`src/rtl/wb_initiator.sv`:
```
// Single-outstanding Wishbone B4 pipelined initiator: one valid/ready request
// becomes one bus cycle with stall, err/ack/rty handling and a per-attempt timeout.
module wb_initiator #(
  parameter int TIMEOUT   = 255,
  parameter int RETRY_MAX = 3
) (
  input  logic        clk_i,
  input  logic        rst_n_i,
  input  logic        req_valid_i,
  output logic        req_ready_o,
  input  logic        req_we_i,
  input  logic [31:0] req_adr_i,
  input  logic [31:0] req_dat_i,
  input  logic [3:0]  req_sel_i,
  output logic        rsp_valid_o,
  output logic [31:0] rsp_dat_o,
  output logic [1:0]  rsp_status_o,
  output logic        wb_cyc_o,
  output logic        wb_stb_o,
  output logic        wb_we_o,
  output logic [31:0] wb_adr_o,
  output logic [3:0]  wb_sel_o,
  output logic [31:0] wb_dat_o,
  input  logic [31:0] wb_dat_i,
  input  logic        wb_ack_i,
  input  logic        wb_err_i,
  input  logic        wb_rty_i,
  input  logic        wb_stall_i
);

  localparam int TW = $clog2(TIMEOUT + 1);
  localparam int RW = (RETRY_MAX > 0) ? $clog2(RETRY_MAX + 1) : 1;
  localparam logic [TW-1:0] TMO_LAST = TW'(TIMEOUT - 1);
  localparam logic [RW-1:0] RTY_LAST = RW'(RETRY_MAX);

  typedef enum logic [1:0] {S_IDLE, S_STROBE, S_WAIT, S_RETRY} state_t;

  state_t        state_q, state_d;
  logic          cyc_q, cyc_d, stb_q, stb_d, we_q, we_d;
  logic [31:0]   adr_q, adr_d, dat_q, dat_d;
  logic [3:0]    sel_q, sel_d;
  logic          req_ready_q, req_ready_d;
  logic          rsp_valid_q, rsp_valid_d;
  logic [31:0]   rsp_dat_q, rsp_dat_d;
  logic [1:0]    rsp_status_q, rsp_status_d;
  logic [TW-1:0] tmo_q, tmo_d;
  logic [RW-1:0] rty_cnt_q, rty_cnt_d;

  logic          sample;
  logic          finish;
  logic [1:0]    fin_status;
  logic [31:0]   fin_dat;

  always_comb begin
    state_d      = state_q;
    cyc_d        = cyc_q;
    stb_d        = stb_q;
    we_d         = we_q;
    adr_d        = adr_q;
    dat_d        = dat_q;
    sel_d        = sel_q;
    req_ready_d  = req_ready_q;
    rsp_valid_d  = 1'b0;
    rsp_dat_d    = rsp_dat_q;
    rsp_status_d = rsp_status_q;
    tmo_d        = tmo_q;
    rty_cnt_d    = rty_cnt_q;
    finish       = 1'b0;
    fin_status   = 2'b00;
    fin_dat      = 32'h0;
    // A stalled strobe has not been taken, so its terminations do not count yet.
    sample = ((state_q == S_STROBE) && !wb_stall_i) || (state_q == S_WAIT);

    case (state_q)
      S_IDLE: begin
        req_ready_d = 1'b1;
        if (req_valid_i && req_ready_q) begin
          we_d        = req_we_i;
          adr_d       = req_adr_i;
          dat_d       = req_dat_i;
          sel_d       = req_sel_i;
          cyc_d       = 1'b1;
          stb_d       = 1'b1;
          req_ready_d = 1'b0;
          tmo_d       = '0;
          rty_cnt_d   = '0;
          state_d     = S_STROBE;
        end
      end
      S_STROBE, S_WAIT: begin
        tmo_d = tmo_q + TW'(1);
        if (sample && wb_err_i) begin
          finish     = 1'b1;
          fin_status = 2'b01;
        end else if (sample && wb_ack_i) begin
          finish  = 1'b1;
          fin_dat = we_q ? 32'h0 : wb_dat_i;
        end else if (sample && wb_rty_i) begin
          if (rty_cnt_q != RTY_LAST) begin
            cyc_d     = 1'b0;
            stb_d     = 1'b0;
            rty_cnt_d = rty_cnt_q + RW'(1);
            state_d   = S_RETRY;
          end else begin
            finish     = 1'b1;
            fin_status = 2'b10;
          end
        end else if (tmo_q == TMO_LAST) begin
          finish     = 1'b1;
          fin_status = 2'b11;
        end else if (sample) begin
          stb_d   = 1'b0;
          state_d = S_WAIT;
        end
      end
      S_RETRY: begin
        cyc_d   = 1'b1;
        stb_d   = 1'b1;
        tmo_d   = '0;
        state_d = S_STROBE;
      end
      default: state_d = S_IDLE;
    endcase

    if (finish) begin
      cyc_d        = 1'b0;
      stb_d        = 1'b0;
      rsp_valid_d  = 1'b1;
      rsp_dat_d    = fin_dat;
      rsp_status_d = fin_status;
      req_ready_d  = 1'b1;
      state_d      = S_IDLE;
    end
  end

  always_ff @(posedge clk_i or negedge rst_n_i) begin
    if (!rst_n_i) begin
      state_q      <= S_IDLE;
      cyc_q        <= 1'b0;
      stb_q        <= 1'b0;
      we_q         <= 1'b0;
      adr_q        <= 32'h0;
      dat_q        <= 32'h0;
      sel_q        <= 4'h0;
      req_ready_q  <= 1'b0;
      rsp_valid_q  <= 1'b0;
      rsp_dat_q    <= 32'h0;
      rsp_status_q <= 2'b00;
      tmo_q        <= '0;
      rty_cnt_q    <= '0;
    end else begin
      state_q      <= state_d;
      cyc_q        <= cyc_d;
      stb_q        <= stb_d;
      we_q         <= we_d;
      adr_q        <= adr_d;
      dat_q        <= dat_d;
      sel_q        <= sel_d;
      req_ready_q  <= req_ready_d;
      rsp_valid_q  <= rsp_valid_d;
      rsp_dat_q    <= rsp_dat_d;
      rsp_status_q <= rsp_status_d;
      tmo_q        <= tmo_d;
      rty_cnt_q    <= rty_cnt_d;
    end
  end

  assign req_ready_o  = req_ready_q;
  assign rsp_valid_o  = rsp_valid_q;
  assign rsp_dat_o    = rsp_dat_q;
  assign rsp_status_o = rsp_status_q;
  assign wb_cyc_o     = cyc_q;
  assign wb_stb_o     = stb_q;
  assign wb_we_o      = we_q;
  assign wb_adr_o     = adr_q;
  assign wb_sel_o     = sel_q;
  assign wb_dat_o     = dat_q;

endmodule
```
`config.mk`:
```
export PLATFORM = asap7
export DESIGN_NAME = wb_initiator
export DESIGN_NICKNAME = d
export VERILOG_FILES = /design/src/rtl/wb_initiator.sv
export SDC_FILE = /design/constraint.sdc
export NUM_CORES = 1
export LEC_CHECK = 0
export ABC_AREA = 1
export BUFFER_PORTS_ARGS = -buffer_cell BUFx2_ASAP7_75t_R
export CAP_MARGIN = 30
export CORE_UTILIZATION = 33
export CORNER = TC
export DETAILED_ROUTE_END_ITERATION = 16
export SYNTH_ARGS = -nofsm -noshare
export SYNTH_HDL_FRONTEND = slang
export SYNTH_SLANG_ARGS = --single-unit
```
`constraint.sdc`:
```
# times in ps, capacitances in fF
create_clock -name clk_i -period 920 [get_ports clk_i]
set_input_delay 46 -clock clk_i [delete_from_list [all_inputs] [get_ports clk_i]]
set_output_delay 46 -clock clk_i [all_outputs]
set_load 1 [all_outputs]
```
* Yosys cells after proc, flatten, opt, wreduce, memory -nomap -nowiden
Cells that the tools add are included.
** Word-level totals
- Bits in registers :: 119
- Bits of input ports :: 108
- Output and inout bits :: 107
- Word-level logic and storage cells :: 99
** Operators by class
- Add/subtract/negate cells :: 2
- Equality and inequality tests :: 18
- Multiplexer cells :: 51
- Reduce and logical (&&, ||, !) cells :: 15
** Operators with widths (count)
- 32-bit 2-to-1 mux :: 4
- 2-bit 2-to-1 mux :: 19
- 8-bit case mux with 3 select lines :: 1
- 1-bit 2-to-1 mux :: 22
- 3-bit inequality test (second input constant) :: 5
- 2-bit inequality test (second input constant) :: 6
- 4-bit inequality test (second input constant) :: 3
- 6-bit AND reduction :: 2
- 8-bit by 1-bit adder with 8-bit output (second input constant) :: 1
- 8-bit equality test (second input constant) :: 1
- 8-bit 2-to-1 mux :: 1
- 1-bit case mux with 3 select lines :: 2
- 2-bit case mux with 3 select lines :: 1
- 1-bit logical AND :: 5
- 5-bit AND reduction :: 1
- 2-bit equality test (second input constant) :: 2
- 2-bit case mux with 2 select lines :: 1
- 2-bit nonzero test :: 2
- 2-bit by 1-bit adder with 2-bit output (second input constant) :: 1
- 2-bit by 1-bit equality test with 1-bit output (second input constant) :: 1
- 2-bit zero test :: 1
- 2-bit AND reduction :: 1
- 2-bit OR reduction :: 1
- 1-bit zero test :: 1
- 1-bit logical OR :: 1

* Logic depth before layout (Yosys ltp)
Gate-level depths: netlist of run 1.
- Word-level depth :: 10
- Mapped depth :: 10
- Mapped depth without buffers :: 9

* Worst setup path after synthesis of run 1
No wires, ideal clock.
- Path kind :: flip-flop to flip-flop
- Start :: register state_q[0]
- End :: register rsp_dat_q[0], in the netlist rsp_dat_o[0]
- Setup time :: 26.9 ps
- Arrival :: 280.8 ps
- Data required time :: 893.1 ps
- Path slack :: 612.3 ps
- Stages on the path, launching flop included :: 10
- Path buffers :: 2
- Clock period less this slack :: 307.7 ps
- Path through :: DFFASRHQNx1 INVx2 NAND2x2 OAI21x1 AND2x2 AND3x1 BUFx3 BUFx6f NAND2x1 OAI21x1
** Between the ends
- Longest elaborated chain between the ends :: 8
- Elaborated cells on any way between the ends :: 15
- Classes of those cells :: eq/ne: 2; mux: 7; reduce/logical: 6
** Ends and longest elaborated chain
- start, declared :: RTL line 38 : state_t state_q, state_d;
- start signal, assigned :: RTL line 152 : state_q <= state_d;
- 2-bit by 1-bit equality test with 1-bit output :: RTL line 72, 74
- 1-bit logical AND :: RTL line 72 : sample = ((state_q == S_STROBE) && !wb_stall_i) || (state_q == S_WAIT);
- 1-bit logical OR :: RTL line 72
- 1-bit logical AND :: RTL line 98 : end else if (sample && wb_rty_i) begin
- 1-bit 2-to-1 mux :: RTL line 98
- 1-bit 2-to-1 mux :: RTL line 95 : end else if (sample && wb_ack_i) begin
- 1-bit 2-to-1 mux :: RTL line 92 : if (sample && wb_err_i) begin
- 1-bit 2-to-1 mux :: RTL line 74 : case (state_q)
- end signal, assigned :: RTL line 161 : rsp_dat_q <= rsp_dat_d;
- end, declared :: RTL line 44 : logic [31:0] rsp_dat_q, rsp_dat_d;
Several ways; a longest one is shown, not always the timed one.
A chain may end at the register's enable or synchronous reset.

* Worst setup path after layout of run 1
- Start :: register state_q[0]
- End :: register rsp_dat_q[14], in the netlist rsp_dat_o[14]
The elaborated chain is that of the path after synthesis.

==> out/qor.tcl, run 1 <==
set qor(synthFlopType) {DFFASRHQNx1}
set qor(crit_end) {rsp_dat_o[14]}
set qor(die_outline_width_um) 17.5
set qor(fin_tns_setup_ps) 0
set qor(critical_path.reg2reg.startpoint) {state_q[0]}
set qor(final_nets) 1186
set qor(postRouteAntennaNets) 0
set qor(number_of_buffers_on_the_longest_clock_path) 2
set qor(die_h_um) 17.5
set qor(cts.reportedPaths.clkPinSlew_ps) 16
set qor(grt_setup_unrepaired) {false}
set qor(fp.coreArea_um2) 238
set qor(ffs_latches_synth) 119
set qor(floorplan.initialDensity_pct) 33.5
set qor(post_layout_nonfiller_instances) 1205
set qor(min_path_type) {in2reg}
set qor(cts_tree) {done}
set qor(finalWeightedCongestion) 0.519
set qor(clock_tree.root_cell) {BUFx4}
set qor(htree_levels) 4
set qor(critPathMostFrequentCell) {OAI21x1}
set qor(max_slew_margin_pct) 40.1
set qor(routed_wl_mm) 1.89
set qor(synth_area_leader_cell) {DFFASRHQNx1}
set qor(synth-warning-count) 1
set qor(crit_type) {reg2reg}
set qor(placement_rows) 57
set qor(drt_first_pass_iters) 4
set qor(layout.cell_area.non_filler_um2) 122
set qor(worst-path-buf-inv) 2
set qor(hold-path-cell-count) 4
set qor(via_count) 6517
set qor(hold_viol_final) 0
set qor(worst_slew_pin_slew_ps) 192
set qor(cts_made_buffers) 17
set qor(timing.critical_path.max_delay_family) {simple AND/OR/NAND/NOR gates}
set qor(tritoncts_num_sinks) 119
set qor(synth_seq_area_share_pct) 56.7
set qor(num-fill-cells) 1260
set qor(worstPathCellList) {INVx2 > NAND2x2 > OAI21x1 > AND2x2 > AND3x1 > BUFx3 > NAND2x1 > OAI21x1}
set qor(regToRegSetupSlack_ps) 555
set qor(final_layout_size_suffix_gt1_share_pct) 43.2
set qor(yosysTopAreaCellShare_pct) 56.7
set qor(area_growth_syn_to_layout_pct) 53.4
set qor(finalCritPeriodShare_pct) 39.6
set qor(power_per_cell_area_nw_per_um2) 6380
set qor(static-leakage-power_nw) 85.1
set qor(post_drt_wl_per_cell_um) 1.57
set qor(clock.fmax_mhz) 2740
set qor(grt.overflow.total) 0
set qor(timing.critical_path.arrival_ps) 421
set qor(detail_route.drc_violations) 0
set qor(ffs_w_async_s_r_synth_pct) 100
set qor(average_cell_area_after_synthesis_um2) 0.146
set qor(largest_net_degree_at_the_start_of_global_routing) 140
set qor(result_of_the_run) {complete, no violations}
set qor(rr_endpoint) {rsp_dat_o[14]}
set qor(num_io_pins) 215
set qor(grt_first_pass_wirelength_mm) 2.97
set qor(timing.reg2reg.worst_path_depth) 8
set qor(detailed_place.area_um2) 101
set qor(fp.dieArea_um2) 307
set qor(first_global_vias) 6349
set qor(cp_capture_type) {flip-flop}
set qor(setup_viol_count_final) 0
set qor(via_per_inst) 5.41
set qor(worst_ir_drop_vdd_mv) 1.76
set qor(max_stage_delay_ps) 77
set qor(number_of_inserted_diodes) 0
set qor(seq_area_um2) 45.1
set qor(min_period_ps) 365
set qor(overall_fraction_of_global_route_tracks_in_use_pct) 7.45
set qor(placedCellCount) 971
set qor(insertion_delay_ps) 83
set qor(worst_setup_path_startpoint) {state_q[0]}
set qor(max_cap_violations) 0
set qor(post_synth_main_area_contributors) {DFFASRHQNx1 57%, NOR2x1 8.8%, AO21x1 8.5%}
set qor(yosys.cell_types.count) 26
set qor(multi_input_area_um2) 26.1
set qor(port_buffers) 214
set qor(postCtsSetupRepairBufs) 0
set qor(drt_iter0_markers) 129
set qor(cp_num_cells) 8
set qor(timing.final.max_slew_violations) 0
set qor(synthesis.area_um2) 79.5
set qor(critPathRequiredTime_ps) 976
set qor(dp_hpwl_mm) 1.29
set qor(postSynthCellCount) 544
set qor(finClkSkew_ps) 5.77
set qor(timing.critical_path.fanout_max) 32
set qor(slowest_stage) {DFFASRHQNx1}
set qor(start_kind) {flip-flop}
-- what timing repair did --
action,4_1_cts,5_1_grt
hold buffers,176,24
hold endpoints to repair,143,24
setup endpoints to repair,0,0
gates resized for setup,0,0
-- worst reg2reg max path, stage by stage, from the launching register on --
cell and delay, ps:
DFFASRHQNx1 77, INVx2 19, NAND2x2 12, OAI21x1 52, AND2x2 40, AND3x1 25, BUFx3 59, NAND2x1 43
OAI21x1 13
-- power breakdown --
| part | internal [mW] | leakage, nW | total, mW | switching, mW |
|---|---|---|---|---|
| Combinational | 0.165 | 58.4 | 0.330 | 0.165 |
| Sequential | 0.233 | 19.5 | 0.282 | 0.0497 |
| Clock | 0.0945 | 7.20 | 0.166 | 0.0717 |
| Total | 0.492 | 85.1 | 0.778 | 0.286 |
-- cells in the mapped netlist (3+ instances only) --
master	number
BUFx2	15
NAND2x2	5
NOR2x1	80
NAND2x1	41
INVx2	3
BUFx6f	4
AOI21x1	6
AO21x1	77
BUFx12f	3
DFFASRHQNx1	119
AND2x2	5
INVx1	126
OAI21x1	39
AND3x1	7
-- how the worst min path moves through the flow --
stage	slack, ps	startpoint	end
2_1_floorplan	25	rst_n_i	req_ready_o
4_1_cts	0.002	wb_dat_i[9]	rsp_dat_o[9]
3_5_place_dp	57	rsp_dat_o[13]	rsp_dat_o[13]
5_1_grt	0.3	wb_dat_i[5]	rsp_dat_o[5]
6_report	2	wb_dat_i[5]	rsp_dat_o[5]
3_3_place_gp	57	rsp_dat_o[27]	rsp_dat_o[27]
-- flip-flops by register name, indices dropped and copies added, names as in the netlist, 2 cells and up --
name          count
state_q           2
rsp_status_o      2
wb_adr_o         32
rty_cnt_q         2
tmo_q             8
wb_sel_o          4
rsp_dat_o        32
wb_dat_o         32
-- placed cells by master (no fill, tap or decap), types with 3 or more instances in the layout --
cell         netlist  layout
INVx4              0       4
NOR2x1            80      80
AO21x1            77      77
INVx1            126     126
NAND2x2            5       5
AOI21x1            6       6
TIEHIx1            1     119
OAI21x1           39      39
BUFx2             15     413
INVx5              0       4
NAND2x1           41      41
AND2x2             5       5
AND3x1             7       7
INVx2              3       3
BUFx10             0      17
DFFASRHQNx1      119     119
BUFx3              1       4
-- metal layers --
metal / vias up / GRT usage (%) / wire length, um
M1: 2585 / - / -
M2: 3438 / 15.8 / 682
M3: 341 / 14.8 / 918
M4: 153 / 2.35 / 145
M5: 0 / 3.74 / 141
M6: 0 / 0 / 0
M7: - / 0 / 0
-- through the flow --
stage	power, mW	utilization (%)	setup slack [ps]	hold slack, ps
6_report	0.778	51.3	555	2.41
5_1_grt	0.810	51.3	537	0.252
4_1_cts	0.775	50.2	558	0.00174
3_5_place_dp	0.595	42.7	561	56.6
3_3_place_gp	0.594	42.7	566	56.6
2_1_floorplan	0.503	-	612	24.8
-- area by class of cell --
class	instances	area share [%]
Sequential cell	119	37.0
Timing Repair Buffer	420	25.8
Multi-Input combinational cell	272	21.4
Inverter	129	4.66
Tie cell	119	4.27
Clock buffer	20	3.22
Tap cell	114	2.72
Clock inverter	12	0.932
-- cells by family (layout without fill, tap and decap cells) --
family | Yosys count | in the layout | synth area share [%]
other cells | 1 | 119 | 0.0550
flops | 119 | 119 | 56.7
buf+inv | 152 | 581 | 10.4
compound gates | 129 | 129 | 16.3
xor+xnor | 2 | 2 | 0.403
simple gates | 141 | 141 | 16.2
Note: power is estimated with default switching activity, not from simulation.
==> run 2: changes to the inputs <==
ABC_AREA = 0   (was 1)
clock period = 325 ps   (was 920 ps; I/O delays follow)
==> run 2 against run 1 <==
  * Critical path depth shrank 2
  * Hold slack gained 1.4 ps
  * Count of clock-buffer cells in the layout grew 2
  * Flip-flop and latch count is the same
  * Cell count grew 8.0%
  * Largest power group unchanged
==> out/qor.tcl, run 2 <==
set qor(insertion_delay_ps) 83
set qor(finalWeightedCongestion) 0.536
set qor(yosys.cell_types.count) 27
set qor(timing.critical_path.fanout_max) 19
set qor(most-common-layout-cells) {549 x BUFx2, 119 x DFFASRHQNx1, 119 x TIEHIx1}
set qor(groute.layer.m4.usage_pct) 2.25
set qor(yosys-top-cells-count) {119 x DFFASRHQNx1, 115 x INVx1, 76 x AO21x1, 70 x NOR2x1, 27 x AO22x2}
set qor(max_slew_margin_pct) 40.0
set qor(fin_tns_setup_ps) 0
set qor(cts.reportedPaths.clkPinSlew_ps) 15
set qor(htree_levels) 4
set qor(detail_route.drc_violations) 0
set qor(post_layout_nonfiller_instances) 1301
set qor(clock_tree.root_cell) {BUFx4}
set qor(number_of_buffers_on_the_longest_clock_path) 2
set qor(timing.critical_path.arrival_ps) 390
set qor(ffs_w_async_s_r_synth_pct) 100
set qor(grt.overflow.total) 0
set qor(start_kind) {flip-flop}
set qor(globalRoute.busiestLayer) {M2}
set qor(tritoncts_num_sinks) 119
set qor(drt_first_pass_iters) 2
set qor(postCtsSetupRepairBufs) 0
set qor(crit_type) {reg2reg}
set qor(placement_rows) 56
set qor(die_outline_width_um) 17.2
set qor(cts_tree) {done}
set qor(cp_num_cells) 6
set qor(max_cap_violations) 0
set qor(average_cell_area_after_synthesis_um2) 0.152
set qor(min_period_ps) 316
set qor(overall_fraction_of_global_route_tracks_in_use_pct) 7.79
set qor(worst_ir_drop_vdd_mv) 4.98
set qor(finalCritPeriodShare_pct) 97.2
set qor(timing.reg2reg.worst_path_depth) 6
set qor(min_path_type) {in2reg}
set qor(final_layout_size_suffix_gt1_share_pct) 54.2
set qor(detailed_place.area_um2) 100
set qor(postSynthCellCount) 504
set qor(routed_wl_mm) 2.03
set qor(critPathRequiredTime_ps) 399
set qor(first_global_vias) 6411
set qor(synth-warning-count) 1
set qor(yosysTopAreaCellShare_pct) 58.9
set qor(worst_slew_pin_slew_ps) 192
set qor(power_per_cell_area_nw_per_um2) 17900
set qor(hold-path-cell-count) 5
set qor(cp_capture_type) {flip-flop}
set qor(drt_iter0_markers) 158
set qor(result_of_the_run) {complete, no violations}
set qor(placedCellCount) 935
set qor(synth_area_leader_cell) {DFFASRHQNx1}
set qor(final_common_cell) {BUFx2}
set qor(static-leakage-power_nw) 92.0
set qor(grt_setup_unrepaired) {false}
set qor(ffs_latches_synth) 119
set qor(die_h_um) 17.2
set qor(fp.dieArea_um2) 297
set qor(worst-path-buf-inv) 1
set qor(num_io_pins) 215
set qor(via_per_inst) 5.51
set qor(synthesis.area_um2) 76.6
set qor(largest_net_degree_at_the_start_of_global_routing) 83
set qor(finClkSkew_ps) 4.88
set qor(synth_seq_area_share_pct) 58.9
set qor(dp_hpwl_mm) 1.29
set qor(cts_made_buffers) 17
set qor(floorplan.initialDensity_pct) 33.4
set qor(number_of_inserted_diodes) 0
set qor(final_nets) 1284
set qor(grt_util_m2_pct) 16.0
set qor(max_stage_delay_ps) 62
set qor(via_count) 7170
set qor(layout.cell_area.non_filler_um2) 130
set qor(area_growth_syn_to_layout_pct) 69.4
set qor(finish.utilization_pct) 56.6
set qor(synth.most_common_cell) {DFFASRHQNx1}
set qor(timing.final.max_slew_violations) 0
set qor(fp.coreArea_um2) 229
set qor(post_synth_main_area_contributors) {DFFASRHQNx1 59%, AO21x1 8.7%, NOR2x1 8.0%}
set qor(setup_viol_count_final) 0
set qor(synthFlopType) {DFFASRHQNx1}
set qor(grt_first_pass_wirelength_mm) 3.00
set qor(slowest_stage) {DFFASRHQNx1}
set qor(clock.fmax_mhz) 3160
set qor(post_drt_wl_per_cell_um) 1.56
set qor(hold_viol_final) 0
set qor(globalRoutem3Util_pct) 15.9
set qor(timing.critical_path.max_delay_family) {simple AND/OR/NAND/NOR gates}
set qor(port_buffers) 214
set qor(worstPathCellList) {OR4x1 > OR5x1 > AND3x1 > OR4x2 > BUFx4f > AO22x2}
set qor(postRouteAntennaNets) 0
run 2: cells by family (layout without fill, tap and decap cells):
| family | count (synthesis) | count (layout) | synth area share [%] |
|---|---|---|---|
| buffers and inverters | 141 | 708 | 9.33 |
| AO/OA/AOI/OAI | 130 | 130 | 18.0 |
| flip-flops | 119 | 119 | 58.9 |
| AND/OR/NAND/NOR | 109 | 109 | 12.9 |
| XOR/XNOR | 4 | 4 | 0.837 |
| other | 1 | 119 | 0.0571 |
run 2: layout make-up:
class,count,area [um^2]
Fill cell,1172,99.6
Tap cell,112,3.27
Clock inverter,10,0.831
Tie cell,119,5.21
Timing Repair Buffer,561,41.9
Multi-Input combinational cell,243,24.3
Clock buffer,22,4.10
Inverter,115,5.03
Sequential cell,119,45.1
run 2: final timing paths:
kind,from,endpoint,slack [ps]
setup / recovery,tmo_q[2],rsp_dat_o[23],9
hold / removal,wb_dat_i[6],rsp_dat_o[6],4
setup reg to reg,tmo_q[2],rsp_dat_o[23],9
hold reg to reg,rty_cnt_q[1],rty_cnt_q[1],58
max in group asynchronous,rst_n_i,wb_adr_o[3],220
min in group asynchronous,rst_n_i,tmo_q[5],13
run 2: worst min-delay path: stages:
cell	delay, ps
BUFx2	15
BUFx2	17
BUFx2	17
BUFx2	17
AO22x2	18
run 2: metrics by stage:
stage | worst slack (ps) | power, mW | hold slack, ps
after floorplan | 3.94 | 1.35 | -4.91
after global placement | 14.2 | 1.65 | 39.4
after detailed placement | 12.2 | 1.65 | 39.4
after CTS | 7.11 | 2.24 | -46.9
after global routing | 1.26 | 2.41 | -0.0982
final | 9.04 | 2.32 | 3.77
run 2: metal layers:
metal | routed length [um] | up-vias
M5 | 142 | 0
M7 | 0 | -
M1 | - | 2814
M4 | 144 | 166
M2 | 698 | 3783
M3 | 1040 | 407
M6 | 0 | 0
run 2: power by group:
group | switching [mW] | internal (mW)
sequential | 0.117 | 0.669
clock | 0.190 | 0.270
combinational | 0.460 | 0.613
total | 0.767 | 1.55
run 2: repair_timing:
action                                  in CTS  in global routing
endpoints found under the hold margin      149                 70
hold buffers                               196                138
resized for setup                            0                  1
endpoints found under the setup margin       0                 13
==> run 3: changes to the inputs <==
CORE_UTILIZATION = 35   (was 33)
==> run 3 against run 2 <==
  * Sequential share of layout area grew 0.32 points
  * First-iteration DRC count grew 2.5%
  * Wire length shrank 1.4%
  * Worst setup slack lost 4.6 ps
  * Maximum frequency shrank 1.4%
  * Core utilization grew 3.3 points
  * Critical path type unchanged
==> out/qor.tcl, run 3 (same netlist as run 2, synthesis figures left out) <==
set qor(result_of_the_run) {complete, no violations}
set qor(worst_slew_pin_slew_ps) 201
set qor(layout.cell_area.non_filler_um2) 129
set qor(num_io_pins) 215
set qor(setup_viol_count_final) 0
set qor(grt.overflow.total) 0
set qor(via_count) 7028
set qor(grt_first_pass_wirelength_mm) 3.00
set qor(htree_levels) 4
set qor(port_buffers) 214
set qor(postRouteAntennaNets) 0
set qor(routed_wl_mm) 2.00
set qor(first_global_vias) 6292
set qor(clock.fmax_mhz) 3120
set qor(most-common-layout-cells) {536 x BUFx2, 119 x DFFASRHQNx1, 119 x TIEHIx1}
set qor(number_of_inserted_diodes) 0
set qor(overall_fraction_of_global_route_tracks_in_use_pct) 8.21
set qor(largest_net_degree_at_the_start_of_global_routing) 89
set qor(tritoncts_num_sinks) 119
set qor(timing.final.max_slew_violations) 0
set qor(static-leakage-power_nw) 91.5
set qor(timing.critical_path.arrival_ps) 394
set qor(worst_ir_drop_vdd_mv) 4.80
set qor(post_drt_wl_per_cell_um) 1.56
set qor(die_h_um) 16.8
set qor(fp.dieArea_um2) 282
set qor(rr_endpoint) {wb_dat_o[26]}
set qor(crit_type) {reg2reg}
set qor(min_path_type) {in2async}
set qor(finClkSkew_ps) 4.87
set qor(max_cap_violations) 0
set qor(dp_hpwl_mm) 1.30
set qor(detail_route.drc_violations) 0
set qor(timing.reg2reg.worst_path_depth) 5
set qor(cts_tree) {done}
set qor(placedCellCount) 931
set qor(min_period_ps) 321
set qor(die_outline_width_um) 16.8
set qor(finalWeightedCongestion) 0.528
set qor(max_slew_margin_pct) 37.2
set qor(critPathRequiredTime_ps) 398
set qor(cp_capture_type) {flip-flop}
set qor(power_per_cell_area_nw_per_um2) 18300
set qor(insertion_delay_ps) 82
set qor(hold_viol_final) 0
set qor(seq_area_um2) 45.1
set qor(critical_path.reg2reg.startpoint) {state_q[0]}
set qor(finalCritPeriodShare_pct) 98.6
set qor(area_growth_syn_to_layout_pct) 67.9
set qor(fin_tns_setup_ps) 0
set qor(final_common_cell) {BUFx2}
set qor(cts_made_buffers) 17
set qor(drt_first_pass_iters) 3
set qor(detailed_place.area_um2) 100
set qor(regToRegSetupSlack_ps) 4
set qor(post_layout_nonfiller_instances) 1283
set qor(floorplan.initialDensity_pct) 35.6
set qor(final_layout_size_suffix_gt1_share_pct) 53.6
set qor(timing.critical_path.fanout_max) 88
set qor(cts.reportedPaths.clkPinSlew_ps) 15
set qor(num-fill-cells) 1136
set qor(drt_iter0_markers) 162
set qor(gates_resized_cts_repair) 0
set qor(multi_input_area_um2) 24.3
set qor(fp.coreArea_um2) 215
set qor(dp_worst_setup_slack_ps) 20.2
set qor(post-route-worst-setup-slack_ps) 4.41
set qor(clock_tree.root_cell) {BUFx4}
set qor(start_kind) {flip-flop}
set qor(grt_setup_unrepaired) {false}
set qor(number_of_buffers_on_the_longest_clock_path) 2
set qor(placement_rows) 54
set qor(via_per_inst) 5.48
set qor(final_nets) 1272
set qor(postCtsSetupRepairBufs) 0
==> run 3: changes by cell type in the layout (fill, tap and decap cells not counted) <==
| cell | previous run | this run |
|---|---|---|
| INVx3 | 5 | 4 |
| BUFx8 | 1 | 4 |
| BUFx6f | 2 | 4 |
| BUFx2 | 549 | 536 |
| BUFx4f | 1 | 0 |
| BUFx24 | 2 | 1 |
| INVx4 | 3 | 2 |
| INVx5 | 2 | 0 |
==> run 3: per-stage QoR <==
stage | util [%] | power (mW) | hold slack (ps)
floorplan | - | 1.35 | -4.91
global placement | 46.6 | 1.64 | 39.3
detailed placement | 46.6 | 1.65 | 39.4
CTS | 55.5 | 2.26 | -46.4
global route | 59.8 | 2.44 | -0.0275
finish | 59.8 | 2.35 | 2.31
==> run 3: worst max-delay path by stage <==
stage	startpoint	to	slack (ps)	depth (start not counted)
floorplan	tmo_q[1]	rsp_status_o[0]	4	6
global placement	tmo_q[7]	req_ready_o	21	6
detailed placement	tmo_q[3]	req_ready_o	20	6
CTS	tmo_q[7]	rsp_dat_o[20]	5	7
global route	tmo_q[2]	rsp_dat_o[19]	3	7
finish	state_q[0]	wb_dat_o[26]	4	5
==> run 3: where the power goes <==
| group | internal (mW) | leakage, nW | switching (mW) |
|---|---|---|---|
| Sequential | 0.669 | 19.7 | 0.120 |
| Clock | 0.291 | 7.18 | 0.179 |
| Combinational | 0.625 | 64.6 | 0.464 |
| Total | 1.59 | 91.5 | 0.763 |
==> run 3: layout make-up <==
class / instances / area share, %
clock buffers: 24 / 3.54
clock inverters: 6 / 0.363
inverters: 115 / 3.91
multi-input cells: 243 / 18.9
flip-flops and latches: 119 / 35.1
well taps: 108 / 2.45
tie cells: 119 / 4.05
repair buffers: 549 / 31.7
==> run 3: layer usage <==
layer	GRT usage [%]	wire length, um	up-vias
M2	17.4	700	3668
M5	4.21	143	6
M7	0	0	-
M6	0	0	2
M4	2.64	157	164
M3	16.2	998	400
M1	-	-	2788
==> run 3: what timing repair did <==
item | 4_1_cts | 5_1_grt
hold buffers | 193 | 129
endpoints found under the setup margin | 0 | 21
hold endpoints to repair | 150 | 97
==> run 3: worst max-delay path: stages, from the launching register on <==
cell and delay [ps]:
DFFASRHQNx1 89, AND4x1 59, BUFx24 38, NOR2x1 29, AO21x1 27, BUFx2 20
